File: config.mk
export PLATFORM = ihp-sg13g2
export DESIGN_NAME = ora_comp_ctrl_flat
export DESIGN_NICKNAME = d
export VERILOG_FILES = /design/src/rtl/ora_comp_ctrl_pkg.sv /design/src/rtl/ora_comp_ctrl_if.sv /design/src/rtl/ora_comp_ctrl_comp.sv /design/src/rtl/ora_comp_ctrl.sv /design/src/flat_wrapper.sv
export SDC_FILE = /design/constraint.sdc
export NUM_CORES = 1
export LEC_CHECK = 0
export BUFFER_PORTS_ARGS = -buffer_cell sg13g2_buf_2
export CAP_MARGIN = 10
export CELL_PAD_IN_SITES_DETAIL_PLACEMENT = 0
export CELL_PAD_IN_SITES_GLOBAL_PLACEMENT = 1
export CORE_AREA = 18 18 81 84
export CTS_CLUSTER_DIAMETER = 60
export DETAILED_ROUTE_END_ITERATION = 10
export DIE_AREA = 0 0 99 102
export PLACE_DENSITY = 0.8
export SYNTH_ARGS = -nofsm -noshare
export SYNTH_HDL_FRONTEND = slang
export SYNTH_SLANG_ARGS = --single-unit
File: constraint.sdc
create_clock -name clk -period 1 [get_ports clk]
set_input_delay 0.1 -clock clk [delete_from_list [all_inputs] [get_ports clk]]
set_output_delay 0.1 -clock clk [all_outputs]
set_load 0.005 [all_outputs]
File: src/rtl/ora_comp_ctrl_pkg.sv
// Shared definitions for the comparator-based ORA sequencer: state encoding and
// counter width helper.
package ora_comp_ctrl_pkg;

  localparam logic [2:0] ST_IDLE  = 3'd0;
  localparam logic [2:0] ST_APPLY = 3'd1;
  localparam logic [2:0] ST_WAIT  = 3'd2;
  localparam logic [2:0] ST_CMP   = 3'd3;
  localparam logic [2:0] ST_DONE  = 3'd4;

  typedef enum logic [2:0] {
    IDLE  = ST_IDLE,
    APPLY = ST_APPLY,
    WAIT  = ST_WAIT,
    CMP   = ST_CMP,
    DONE  = ST_DONE
  } state_t;

  // Bits needed to hold the values 0..n-1, never less than one.
  function automatic int cnt_width(input int n);
    return (n < 2) ? 1 : $clog2(n);
  endfunction

endpackage

File: src/rtl/ora_comp_ctrl_if.sv
// Handshake/result bundle between the LBIST controller and the ORA sequencer.
// ORA_FIRST_FAIL_EN adds the first-failure capture signals.
interface ora_comp_ctrl_if #(
  parameter int BITS  = 2,
  parameter int CNT_W = 5
);
  logic              start;
  logic [0:BITS-1]   cut_out;
  logic [0:BITS-1]   gold_out;
  logic              pat_en;
  logic [CNT_W-1:0]  pat_idx;
  logic              busy;
  logic              done;
  logic              pass;
  logic [CNT_W-1:0]  fail_cnt;
`ifdef ORA_FIRST_FAIL_EN
  logic              first_fail_vld;
  logic [CNT_W-1:0]  first_fail_idx;

  modport slave  (input  start, cut_out, gold_out,
                  output pat_en, pat_idx, busy, done, pass, fail_cnt,
                         first_fail_vld, first_fail_idx);
  modport master (output start, cut_out, gold_out,
                  input  pat_en, pat_idx, busy, done, pass, fail_cnt,
                         first_fail_vld, first_fail_idx);
`else
  modport slave  (input  start, cut_out, gold_out,
                  output pat_en, pat_idx, busy, done, pass, fail_cnt);
  modport master (output start, cut_out, gold_out,
                  input  pat_en, pat_idx, busy, done, pass, fail_cnt);
`endif
endinterface

File: src/rtl/ora_comp_ctrl_comp.sv
// XNOR response comparator: res=1 when any bit of the CUT word differs from golden.
module comp #(
  parameter int BITS = 2
) (
  input  logic [0:BITS-1] a,
  input  logic [0:BITS-1] b,
  output logic            res
);

  assign res = ~&(a ~^ b);

endmodule

File: src/rtl/ora_comp_ctrl.sv
// Comparator-ORA sequencer: steps NPAT patterns, settles, compares, counts mismatches.
// Optional first-failure capture when ORA_FIRST_FAIL_EN is defined.
//
// state | meaning
// IDLE  | waiting for start
// APPLY | pat_en strobe, advance pattern source
// WAIT  | SETTLE cycles for CUT response to settle
// CMP   | sample comparator, count mismatch, next pattern or finish
// DONE  | result valid, waiting for start
module ora_comp_ctrl
  import ora_comp_ctrl_pkg::*;
#(
  parameter int BITS   = 2,
  parameter int NPAT   = 16,
  parameter int SETTLE = 1,
  parameter int CNT_W  = 5
) (
  input logic            clk,
  input logic            rst,
  ora_comp_ctrl_if.slave bus
);

  localparam int               WAIT_W      = cnt_width(SETTLE);
  localparam logic [CNT_W-1:0] LAST_IDX    = CNT_W'(NPAT - 1);
  localparam logic [CNT_W-1:0] CNT_MAX     = '1;
  localparam logic [WAIT_W-1:0] WAIT_LOAD  = WAIT_W'((SETTLE > 0) ? SETTLE - 1 : 0);
  localparam state_t           AFTER_APPLY = (SETTLE > 0) ? WAIT : CMP;

  state_t             state;
  state_t             state_nxt;
  logic [WAIT_W-1:0]  wait_cnt;
  logic [CNT_W-1:0]   pat_idx;
  logic [CNT_W-1:0]   fail_cnt;
  logic               res;
  logic               sess_clr;
  logic               idx_inc;
  logic               fail_inc;

  comp #(.BITS(BITS)) u_comp (
    .a   (bus.cut_out),
    .b   (bus.gold_out),
    .res (res)
  );

  always_ff @(posedge clk or posedge rst) begin
    if (rst) state <= IDLE;
    else     state <= state_nxt;
  end

  always_comb begin
    state_nxt = state;
    sess_clr  = 1'b0;
    idx_inc   = 1'b0;
    fail_inc  = 1'b0;
    case (state)
      IDLE, DONE: begin
        if (bus.start) begin
          state_nxt = APPLY;
          sess_clr  = 1'b1;
        end
      end
      APPLY: state_nxt = AFTER_APPLY;
      WAIT: begin
        if (wait_cnt == '0) state_nxt = CMP;
      end
      CMP: begin
        fail_inc = res;
        if (pat_idx == LAST_IDX) begin
          state_nxt = DONE;
        end else begin
          idx_inc   = 1'b1;
          state_nxt = APPLY;
        end
      end
      default: state_nxt = IDLE;
    endcase
  end

`ifdef ORA_FIRST_FAIL_EN
  logic             ff_vld;
  logic [CNT_W-1:0] ff_idx;
`endif

  always_ff @(posedge clk or posedge rst) begin
    if (rst) begin
      pat_idx  <= '0;
      fail_cnt <= '0;
      wait_cnt <= '0;
`ifdef ORA_FIRST_FAIL_EN
      ff_vld   <= 1'b0;
      ff_idx   <= '0;
`endif
    end else begin
      if (sess_clr) begin
        pat_idx  <= '0;
        fail_cnt <= '0;
`ifdef ORA_FIRST_FAIL_EN
        ff_vld   <= 1'b0;
        ff_idx   <= '0;
`endif
      end else begin
        if (idx_inc) pat_idx <= pat_idx + 1'b1;
        if (fail_inc && fail_cnt != CNT_MAX) fail_cnt <= fail_cnt + 1'b1;
`ifdef ORA_FIRST_FAIL_EN
        // only the earliest mismatch of a session is kept
        if (fail_inc && !ff_vld) begin
          ff_vld <= 1'b1;
          ff_idx <= pat_idx;
        end
`endif
      end
      if (state == APPLY)                        wait_cnt <= WAIT_LOAD;
      else if (state == WAIT && wait_cnt != '0)  wait_cnt <= wait_cnt - 1'b1;
    end
  end

  // Outputs decode the state register directly, so reset clears them at once.
  assign bus.pat_en   = (state == APPLY);
  assign bus.busy     = (state == APPLY) || (state == WAIT) || (state == CMP);
  assign bus.done     = (state == DONE);
  assign bus.pass     = (state == DONE) && (fail_cnt == '0);
  assign bus.pat_idx  = pat_idx;
  assign bus.fail_cnt = fail_cnt;
`ifdef ORA_FIRST_FAIL_EN
  assign bus.first_fail_vld = ff_vld;
  assign bus.first_fail_idx = ff_idx;
`endif

endmodule

File: src/flat_wrapper.sv
// flat-port wrapper written by rule: the top's interface ports become plain ports
module ora_comp_ctrl_flat import ora_comp_ctrl_pkg::*;
#(
  parameter int BITS   = 2,
  parameter int NPAT   = 16,
  parameter int SETTLE = 1,
  parameter int CNT_W  = 5
)
  (clk, rst, bus_start, bus_cut_out, bus_gold_out, bus_pat_en, bus_pat_idx, bus_busy, bus_done, bus_pass, bus_fail_cnt);
  ora_comp_ctrl_if #(.BITS(BITS), .CNT_W(CNT_W)) bus_i ();
  input logic clk;
  input logic rst;
  input wire logic [$bits(bus_i.start)-1:0] bus_start;
  input wire logic [$bits(bus_i.cut_out)-1:0] bus_cut_out;
  input wire logic [$bits(bus_i.gold_out)-1:0] bus_gold_out;
  output wire logic [$bits(bus_i.pat_en)-1:0] bus_pat_en;
  output wire logic [$bits(bus_i.pat_idx)-1:0] bus_pat_idx;
  output wire logic [$bits(bus_i.busy)-1:0] bus_busy;
  output wire logic [$bits(bus_i.done)-1:0] bus_done;
  output wire logic [$bits(bus_i.pass)-1:0] bus_pass;
  output wire logic [$bits(bus_i.fail_cnt)-1:0] bus_fail_cnt;
  assign bus_i.start = bus_start;
  assign bus_i.cut_out = bus_cut_out;
  assign bus_i.gold_out = bus_gold_out;
  assign bus_pat_en = bus_i.pat_en;
  assign bus_pat_idx = bus_i.pat_idx;
  assign bus_busy = bus_i.busy;
  assign bus_done = bus_i.done;
  assign bus_pass = bus_i.pass;
  assign bus_fail_cnt = bus_i.fail_cnt;
  ora_comp_ctrl #(.BITS(BITS), .NPAT(NPAT), .SETTLE(SETTLE), .CNT_W(CNT_W)) u_core (.clk(clk), .rst(rst), .bus(bus_i));
endmodule
==> flow_summary_export.csv, run 1 <==
group,metric,value,unit
run_status,status,"complete, no violations",
sta,worstMarginPinSlew,0.168,ns
sta,fin_crit,0.909,ns
clock_network,cts_max_path_buffers,2,
die,n_tap_cell,0,
clock_network,htreeDepth,1,
yosys,synth_flop_cell,"dfrbpq_1",
sta,rsz0062_at_grt,"false",
clock_network,numCtsBuffers,3,
route,via_count,644,
setup_path,slowest_stage,"dfrbpq_2",
die,core,4010,um^2
die,die_w,99,um
yosys,synth_fp_nets,91,
place,pre_cts_slack,0.0887,ns
die,start_util,33.8,%
route,routed_via_density,5.60,
setup_path,r2r_setup_slack,0.09,ns
route,wl_metal3,957,um
route,routedWlPerCell,21.3,um
grt,grt_max_degree,9,
yosys,syn_area,1360,um^2
yosys,synth_top_area_share,50.6,%
grt,grt_pass1_vias,675,
yosys,yosysWarnings,1,
power_and_ir_drop,powerDensity,1150,nW/um^2
place,gp_congestion,0.477,
route,totalWireLength,2450,um
cells_and_area,final_core_util,40.6,%
cells_and_area,drive_above_1_share,26.1,%
yosys,netlist_top_cells_area,"dfrbpq_1 51%, a21oi_1 4.7%, nor3_1 4.0%",
sta,final-setup-viol-count,0,
power_and_ir_drop,leakagePower,152,nW
route,metal2Wirelength,1440,um
route,drtIter0Drc,47,
job,cap_viol_max_count,0,
sta,fmax,1100,MHz
setup_path,worstPathRequired,1.06,ns
route,dr_wl_metal4,50,um
setup_path,crit_buf_inv,1,
clock_network,holdBufCountCts,0,
clock_network,cts_tree,"done",
yosys,syn_inst,84,
setup_path,slowest_delay,0.21,ns
yosys,synth.largest_area_cell,"dfrbpq_1",
grt,grt-ovfl-total,0,
clock_network,insertion_delay,0.17,ns
setup_path,path_cells,"nand3b_1 -> buf_1 -> nor2_1 -> mux2_1 -> nor2b_1",
sta,finalCritPeriodShare,90.9,%
hold_path,hold_class,"input pin to flip-flop",
sta,finalWorstSetupSlack,0.0906,ns
setup_path,crit_family,"simple AND/OR/NAND/NOR gates",
yosys,synth.most_common_cell,"dfrbpq_1",
route,first_pass_iters,4,
setup_path,setup.worst_path.class,"flip-flop to flip-flop",
route,drc_errors,0,
setup_path,cp_max_fo,3,
die,die_h,102,um
cells_and_area,area_growth,20.2,%
setup_path,cp.arrival,0.97,ns
setup_path,startpoint_type,"flip-flop",
sta,fin_tns_setup,0,ns
sta,final-hold-violation-count,0,
yosys,postSynthAreaPerCell,16.1,um^2
yosys,ys_seq_area_share,50.6,%
power_and_ir_drop,vdd_ir_drop_max,5560,uV
sta,relSlewSlack,93.3,%
sta,drv_fanout,0,
route,top_layer,"Metal4",
yosys,synth_cell_types,24,
grt,grt_pass1_wl,3960,um
grt,antenna_found_initial,0,
place,hpwl,2020,um
place,port_buffers,20,
cells_and_area,num_antenna_cells,0,
clock_network,path_clk_slew,0.08,ns
die,die_area,10100,um^2
clock_network,clock-sinks,14,
yosys,synth-seq-cells,14,
route,antenna_left,0,
setup_path,cp-end-kind,"flip-flop",
grt,groute.usage.overall,3.62,%
sta,finalMaxSlewViolations,0,
clock_network,cts_root_buf,"buf_2",
yosys,synthTopCellsByCount,"14 x dfrbpq_1, 7 x a21oi_1, 7 x inv_1, 7 x nor2_1",
die,rows,17,
sta,fin_skew,0.00564,ns
die,ios,21,
cells_and_area,final_nets,124,
## worst register-to-register path, stage delays in order, from the launching register on
cell	delay (ns)
dfrbpq_2	0.21
nand3b_1	0.12
buf_1	0.10
nor2_1	0.11
mux2_1	0.19
nor2b_1	0.07
## layout by cell type (no fill, tap or decap), types with 4 or more instances in the layout
cell	instances
o21ai_1	6
nor2b_1	4
buf_1	9
a21oi_1	7
nor3_1	6
and2_1	4
nand3_1	4
dfrbpq_1	11
nor2_1	6
inv_1	7
buf_2	24
## layout make-up
type | count | area (um^2)
multi-input combinational | 61 | 617
clock buffer | 3 | 27.2
inverter | 7 | 38.1
timing repair buffer | 30 | 256
sequential | 14 | 691
fill | 276 | 2380
## report_power, final
part / switching [mW] / internal, mW
Sequential: 0.122 / 0.998
Clock: 0.103 / 0.0604
Combinational: 0.289 / 0.295
Total: 0.515 / 1.35
## what timing repair did
action	4_1_cts	5_1_grt
endpoints found under the setup margin	1	4
resized for setup	1	4
setup buffers	0	2
## worst paths after layout
check | startpoint | to | cells past startpoint
worst min-delay path | bus_start | u_core.state[2] | 3
min in group asynchronous | rst | u_core.bus.fail_cnt[2] | 2
worst min register to register | u_core.wait_cnt | u_core.wait_cnt | 1
max in group asynchronous | rst | u_core.bus.fail_cnt[4] | 3
worst max register to register | u_core.state[0] | u_core.bus.pat_idx[1] | 5
worst max-delay path | u_core.state[0] | u_core.bus.pat_idx[1] | 5
## sequential cells by signal, summed over array words and instances (netlist names)
signal               count
u_core.wait_cnt          1
u_core.state             3
u_core.bus.fail_cnt      5
u_core.bus.pat_idx       5
## metrics by stage
stage          hold slack [ns]  power [mW]  area (um^2)  cells
6_report                 0.157        1.87         1630    115
5_1_grt                  0.158        2.01         1630    115
4_1_cts                  0.149        1.87         1610    113
3_5_place_dp             0.269        1.70         1570    110
3_3_place_gp             0.270        1.70         1570    110
2_1_floorplan            0.228        1.46         1360     84
## kinds of logic after synthesis
| kind of cell | Yosys count | share of synthesized area [%] |
|---|---|---|
| and+or+nand+nor | 41 | 28.8 |
| AOI/OAI and AO/OA | 16 | 11.6 |
| DFF | 14 | 50.6 |
| buffers and inverters | 9 | 4.42 |
| xor gates and xnor gates | 3 | 3.21 |
| muxes | 1 | 1.34 |
## per-layer routing
layer	vias up	GRT usage [%]
Metal5	-	0
Metal4	0	0
Metal3	9	4.98
Metal2	270	10.0
Metal1	365	-
Note: power is estimated with default switching activity, not from simulation.
==> run 2, diff against run 1 <==
Settings changed: ABC_AREA set to 1, PLACE_DENSITY 0.8 to 0.82.
==> flow_summary_export.csv, run 2 <==
group,metric,value,unit
run_status,status,"complete, no violations",
clock_network,clock-sinks,14,
die,die_area,10100,um^2
yosys,netlist_top_cells_area,"dfrbpq_1 50%, nand2_1 10%, nand3_1 7.3%",
cells_and_area,final_common_cell,"buf_2",
cells_and_area,num_antenna_cells,0,
grt,metal2_usage,8.51,%
clock_network,cts_tree,"done",
sta,final-setup-viol-count,0,
die,core,4010,um^2
clock_network,insertion_delay,0.18,ns
setup_path,rr_worst_depth,4,
grt,top_usage_layer,"Metal2",
setup_path,setup.worst_path.class,"flip-flop to flip-flop",
hold_path,worstHoldPathCells,4,
sta,worstMarginPinSlew,0.188,ns
yosys,synth_top_area_share,49.9,%
power_and_ir_drop,powerDensity,1110,nW/um^2
grt,antenna_found_initial,0,
hold_path,hp-start,"bus_start",
setup_path,cp_max_fo,6,
hold_path,hold_class,"input pin to flip-flop",
setup_path,startpoint_type,"flip-flop",
hold_path,min_to,"u_core.state[0]",
sta,drv_fanout,0,
clock_network,numCtsBuffers,3,
die,n_tap_cell,0,
job,cap_viol_max_count,0,
sta,finalCritPeriodShare,92.1,%
yosys,synth_flop_cell,"dfrbpq_1",
setup_path,crit_family,"simple AND/OR/NAND/NOR gates",
sta,final-hold-violation-count,0,
route,drc_errors,0,
grt,grt_use_metal3,6.43,%
yosys,synthTopCellsByCount,"19 x nand2_1, 14 x dfrbpq_1, 14 x inv_1, 11 x nand3_1, 7 x nor2_1",
sta,finalMaxSlewViolations,0,
route,antenna_left,0,
yosys,syn_inst,94,
die,start_util,34.3,%
yosys,postSynthAreaPerCell,14.6,um^2
route,via_count,664,
cells_and_area,fin_area,1640,um^2
place,place_area,1600,um^2
sta,fin_crit,0.921,ns
yosys,synth_fp_nets,101,
setup_path,crit_buf_inv,0,
setup_path,r2r_start,"u_core.state[0]",
setup_path,slowest_delay,0.25,ns
setup_path,slowest_stage,"dfrbpq_1",
cells_and_area,layout_common_cells,"23 x buf_2, 19 x nand2_1, 14 x inv_1",
yosys,synth.largest_area_cell,"dfrbpq_1",
grt,grt.metal4_usage,0,%
die,rows,17,
setup_path,path_cells,"nand3_1 -> a21oi_2 -> nand4_1 -> nand2_1",
grt,grt_pass1_wl,4020,um
grt,grt_pass1_vias,706,
sta,fmax,1090,MHz
yosys,ys_seq_area_share,49.9,%
sta,fin_skew,0.00437,ns
setup_path,cp.arrival,0.98,ns
sta,relSlewSlack,92.5,%
cells_and_area,top_regs,"u_core.bus.fail_cnt: 5 flops, u_core.bus.pat_idx: 5 flops, u_core.state: 3 flops",
cells_and_area,area_growth,19.5,%
grt,grt-ovfl-total,0,
route,routedWlPerCell,19.9,um
setup_path,worstPathRequired,1.06,ns
cells_and_area,final_core_util,41.0,%
clock_network,htreeDepth,1,
grt,groute.usage.overall,3.69,%
route,totalWireLength,2450,um
place,hpwl,1990,um
die,ios,21,
clock_network,cts_max_path_buffers,2,
place,gp_congestion,0.480,
power_and_ir_drop,leakagePower,153,nW
cells_and_area,drive_above_1_share,30.1,%
yosys,synth.most_common_cell,"nand2_1",
yosys,synth-seq-cells,14,
clock_network,cts_root_buf,"buf_2",
yosys,synth_cell_types,20,
cells_and_area,final_nets,132,
setup_path,r2r_setup_slack,0.08,ns
power_and_ir_drop,vdd_ir_drop_max,7320,uV
route,drtIter0Drc,73,
place,port_buffers,20,
route,first_pass_iters,4,
setup_path,cp-end-kind,"flip-flop",
clock_network,path_clk_slew,0.08,ns
power_and_ir_drop,power,1.82,mW
setup_path,reg2reg_to,"u_core.bus.fail_cnt[2]",
grt,grt_max_degree,9,
yosys,syn_area,1380,um^2
yosys,yosysWarnings,1,
die,die_h,102,um
route,routed_via_density,5.40,
die,die_w,99,um
==> run 2: changes by cell type after synthesis, sizes merged, moves of 4 or more <==
cell / previous run / this run
nor3: 6 / 2
inv: 7 / 15
nand3: 4 / 11
and2: 4 / 0
nand2: 2 / 22
o21ai: 6 / 2
a21oi: 8 / 4
==> run 2: layout make-up <==
cell class                      instances  area [um^2]
Clock buffer                            3         27.2
Fill cell                             265         2370
Inverter                               15         83.5
Multi-Input combinational cell         65          610
Sequential cell                        14          691
Timing Repair Buffer                   26          232
==> run 2: worst max-delay path by stage <==
stage / slack, ns / endpoint / from / cells after the start
after floorplan: 0.18 / u_core.bus.pat_idx[2] / u_core.bus.pat_idx[0] / 6
after global placement: 0.09 / u_core.bus.fail_cnt[0] / u_core.bus.fail_cnt[0] / 6
after detailed placement: 0.08 / u_core.bus.fail_cnt[2] / u_core.bus.fail_cnt[0] / 6
after CTS: 0.05 / u_core.bus.fail_cnt[2] / u_core.bus.fail_cnt[0] / 6
after global routing: -0.00005 / u_core.bus.fail_cnt[0] / u_core.state[0] / 5
final: 0.08 / u_core.bus.fail_cnt[2] / u_core.state[0] / 4
==> run 2: power breakdown <==
group | switching (mW) | internal (mW)
Sequential | 0.0981 | 0.977
Combinational | 0.321 | 0.247
Clock | 0.113 | 0.0607
Total | 0.533 | 1.29
==> run 2: per-stage QoR <==
| stage | hold slack, ns | setup TNS, ns | setup slack [ns] | std cells |
|---|---|---|---|---|
| 2_1_floorplan | 0.255 | 0 | 0.179 | 94 |
| 3_3_place_gp | 0.270 | 0 | 0.0899 | 119 |
| 3_5_place_dp | 0.268 | 0 | 0.0759 | 119 |
| 4_1_cts | 0.202 | 0 | 0.0484 | 122 |
| 5_1_grt | 0.204 | -0.0000504 | -0.0000504 | 123 |
| 6_report | 0.205 | 0 | 0.0791 | 123 |
==> run 2: layer usage <==
metal	part of all wire [%]	routed length (um)	up-vias
Metal3	43	1040	4
Metal4	0.82	20	0
Metal1	-	-	370
Metal2	57	1380	290
Metal5	0	0	-
==> run 2: cell families (layout without fill, tap and decap cells) <==
| logic type | Yosys count | in the layout | share of synthesized area (%) |
|---|---|---|---|
| AND/OR/NAND/NOR | 54 | 54 | 34.2 |
| buffers and inverters | 15 | 44 | 6.07 |
| flip-flops | 14 | 14 | 49.9 |
| AO/OA/AOI/OAI | 7 | 7 | 5.67 |
| XOR/XNOR | 4 | 4 | 4.22 |
==> run 2: tightest hold or removal path: cells and delay by family <==
family	cells	cell delay, ns
AO/OA/AOI/OAI	1	0.07
buffers and inverters	1	0.07
AND/OR/NAND/NOR	2	0.12
==> run 2: timing repair <==
action / in CTS / in global routing
gates resized for setup: 0 / 4
hold buffers: 0 / 0
setup buffers: 0 / 1
endpoints found under the setup margin: 0 / 9
==> run 3, diff against run 2 <==
--- a/config.mk
+++ b/config.mk
@@ -17,2 +17,3 @@
 export PLACE_DENSITY = 0.82
+export SETUP_SLACK_MARGIN = 0.3
 export SYNTH_ARGS = -nofsm -noshare
--- a/constraint.sdc
+++ b/constraint.sdc
@@ -3,2 +3,2 @@
 set_output_delay 0.1 -clock clk [all_outputs]
-set_load 0.005 [all_outputs]
+set_load 0.1 [all_outputs]
==> flow_summary_export.csv, run 3 (synthesis gave the netlist of run 2 again) <==
group,metric,value,unit
sta,fin_skew,0.00608,ns
route,drtIter0Drc,68,
cells_and_area,area_growth,83.0,%
run_status,status,"complete, no violations",
cells_and_area,fin_area,2520,um^2
grt,antenna_found_initial,0,
cells_and_area,num_antenna_cells,0,
place,dp.cells,118,
sta,rsz0062_at_grt,"true",
sta,fin_crit,0.975,ns
setup_path,setup.worst_path.class,"flip-flop to output port",
die,core,4010,um^2
cells_and_area,instances_no_fill,157,
clock_network,cts_max_path_buffers,2,
setup_path,startpoint_type,"flip-flop",
clock_network,clock-sinks,14,
grt,grt_pass1_wl,5430,um
setup_path,worstPathRequired,0.90,ns
clock_network,cts_tree,"done",
place,port_buffers,20,
clock_network,path_clk_slew,0.08,ns
route,wl_metal3,1380,um
setup_path,cp.arrival,0.87,ns
sta,final-setup-viol-count,0,
route,drc_errors,0,
die,ios,21,
route,routed_via_density,5.41,
route,routedWlPerCell,22.4,um
clock_network,numCtsBuffers,3,
route,first_pass_iters,4,
job,cap_viol_max_count,0,
cells_and_area,final_nets,165,
power_and_ir_drop,vdd_ir_drop_max,23200,uV
power_and_ir_drop,power,3.34,mW
cells_and_area,drive_above_1_share,51.6,%
sta,final-hold-violation-count,0,
die,start_util,34.3,%
cells_and_area,final_common_cell,"buf_1",
die,n_tap_cell,0,
clock_network,insertion_delay,0.18,ns
power_and_ir_drop,leakagePower,124,nW
grt,groute.usage.overall,4.88,%
cells_and_area,top_regs,"u_core.bus.fail_cnt: 5 flops, u_core.bus.pat_idx: 5 flops, u_core.state: 3 flops",
sta,worstMarginPinSlew,0.223,ns
cells_and_area,layout_common_cells,"21 x buf_1, 16 x nand2_1, 16 x buf_8",
grt,grt-ovfl-total,0,
place,gp_congestion,0.551,
route,metal2Wirelength,2000,um
die,die_w,99,um
clock_network,cts_root_buf,"buf_2",
die,rows,17,
cells_and_area,fill_cells,202,
sta,relSlewSlack,91.1,%
hold_path,hold_class,"input pin to flip-flop",
power_and_ir_drop,powerDensity,1330,nW/um^2
grt,grt_max_degree,9,
sta,drv_fanout,0,
route,dr_wl_metal4,130,um
route,totalWireLength,3510,um
place,place_area,1640,um^2
setup_path,cp_max_fo,2,
die,die_h,102,um
sta,finalMaxSlewViolations,0,
sta,fmax,1030,MHz
sta,finalCritPeriodShare,97.5,%
die,die_area,10100,um^2
grt,grt_pass1_vias,847,
setup_path,cp-end-kind,"output port",
place,hpwl,2040,um
route,via_count,849,
route,antenna_left,0,
sta,fin_tns_setup,0,ns
clock_network,htreeDepth,1,
==> run 3: changes by cell type in the layout (fill, tap and decap cells not counted), sizes merged <==
cell,change
buf,+34
==> run 3: final timing paths <==
kind | startpoint | to | slack (ns) | cells past startpoint
setup / recovery | u_core.bus.fail_cnt[0] | bus_pass | 0.03 | 5
hold / removal | bus_start | u_core.bus.fail_cnt[4] | 0.18 | 4
setup reg to reg | u_core.bus.fail_cnt[0] | u_core.bus.fail_cnt[0] | 0.07 | 8
hold reg to reg | u_core.wait_cnt | u_core.wait_cnt | 0.30 | 2
max in group asynchronous | rst | u_core.bus.fail_cnt[2] | 0.57 | 3
min in group asynchronous | rst | u_core.bus.pat_idx[4] | 0.30 | 2
==> run 3: critical path, stage by stage, from the launching register on <==
cell	delay [ns]
dfrbpq_2	0.21
buf_2	0.07
nor2_2	0.06
nand4_1	0.13
nor2b_2	0.10
buf_8	0.13
==> run 3: area by class of cell <==
| type | count | area, um^2 | share of cell area (%) |
|---|---|---|---|
| inverter | 15 | 109 | 4.33 |
| multi-input combinational | 65 | 659 | 26.2 |
| sequential | 14 | 708 | 28.1 |
| timing repair buffer | 59 | 1010 | 40.0 |
| clock buffer | 4 | 34.5 | 1.37 |
==> run 3: per-layer routing <==
layer | global-route usage [%] | up-vias | share of wire [%]
Metal5 | 0 | - | 0
Metal4 | 0.188 | 0 | 3.7
Metal3 | 7.40 | 21 | 39
Metal2 | 12.5 | 385 | 57
Metal1 | - | 443 | -
==> run 3: repair_timing <==
| action | CTS | global route |
|---|---|---|
| setup buffers | 28 | 7 |
| endpoints found under the setup margin | 26 | 24 |
| gates resized for setup | 50 | 24 |
| hold buffers | 0 | 0 |
| pin swaps | 15 | 10 |
==> run 3: per-stage QoR <==
| stage | hold slack [ns] | setup WS (ns) | util, % |
|---|---|---|---|
| 4_1_cts | 0.176 | 0.0668 | 56.1 |
| 3_3_place_gp | 0.270 | 0.123 | 41.0 |
| 2_1_floorplan | 0.255 | -0.372 | - |
| 6_report | 0.180 | 0.0253 | 62.8 |
| 5_1_grt | 0.188 | -0.0587 | 62.8 |
| 3_5_place_dp | 0.273 | 0.0664 | 41.0 |
==> run 3: power breakdown <==
group	total [mW]	switching (mW)	internal (mW)
logic	2.06	1.08	0.981
clock network	0.186	0.114	0.0717
registers	1.10	0.0986	0.997
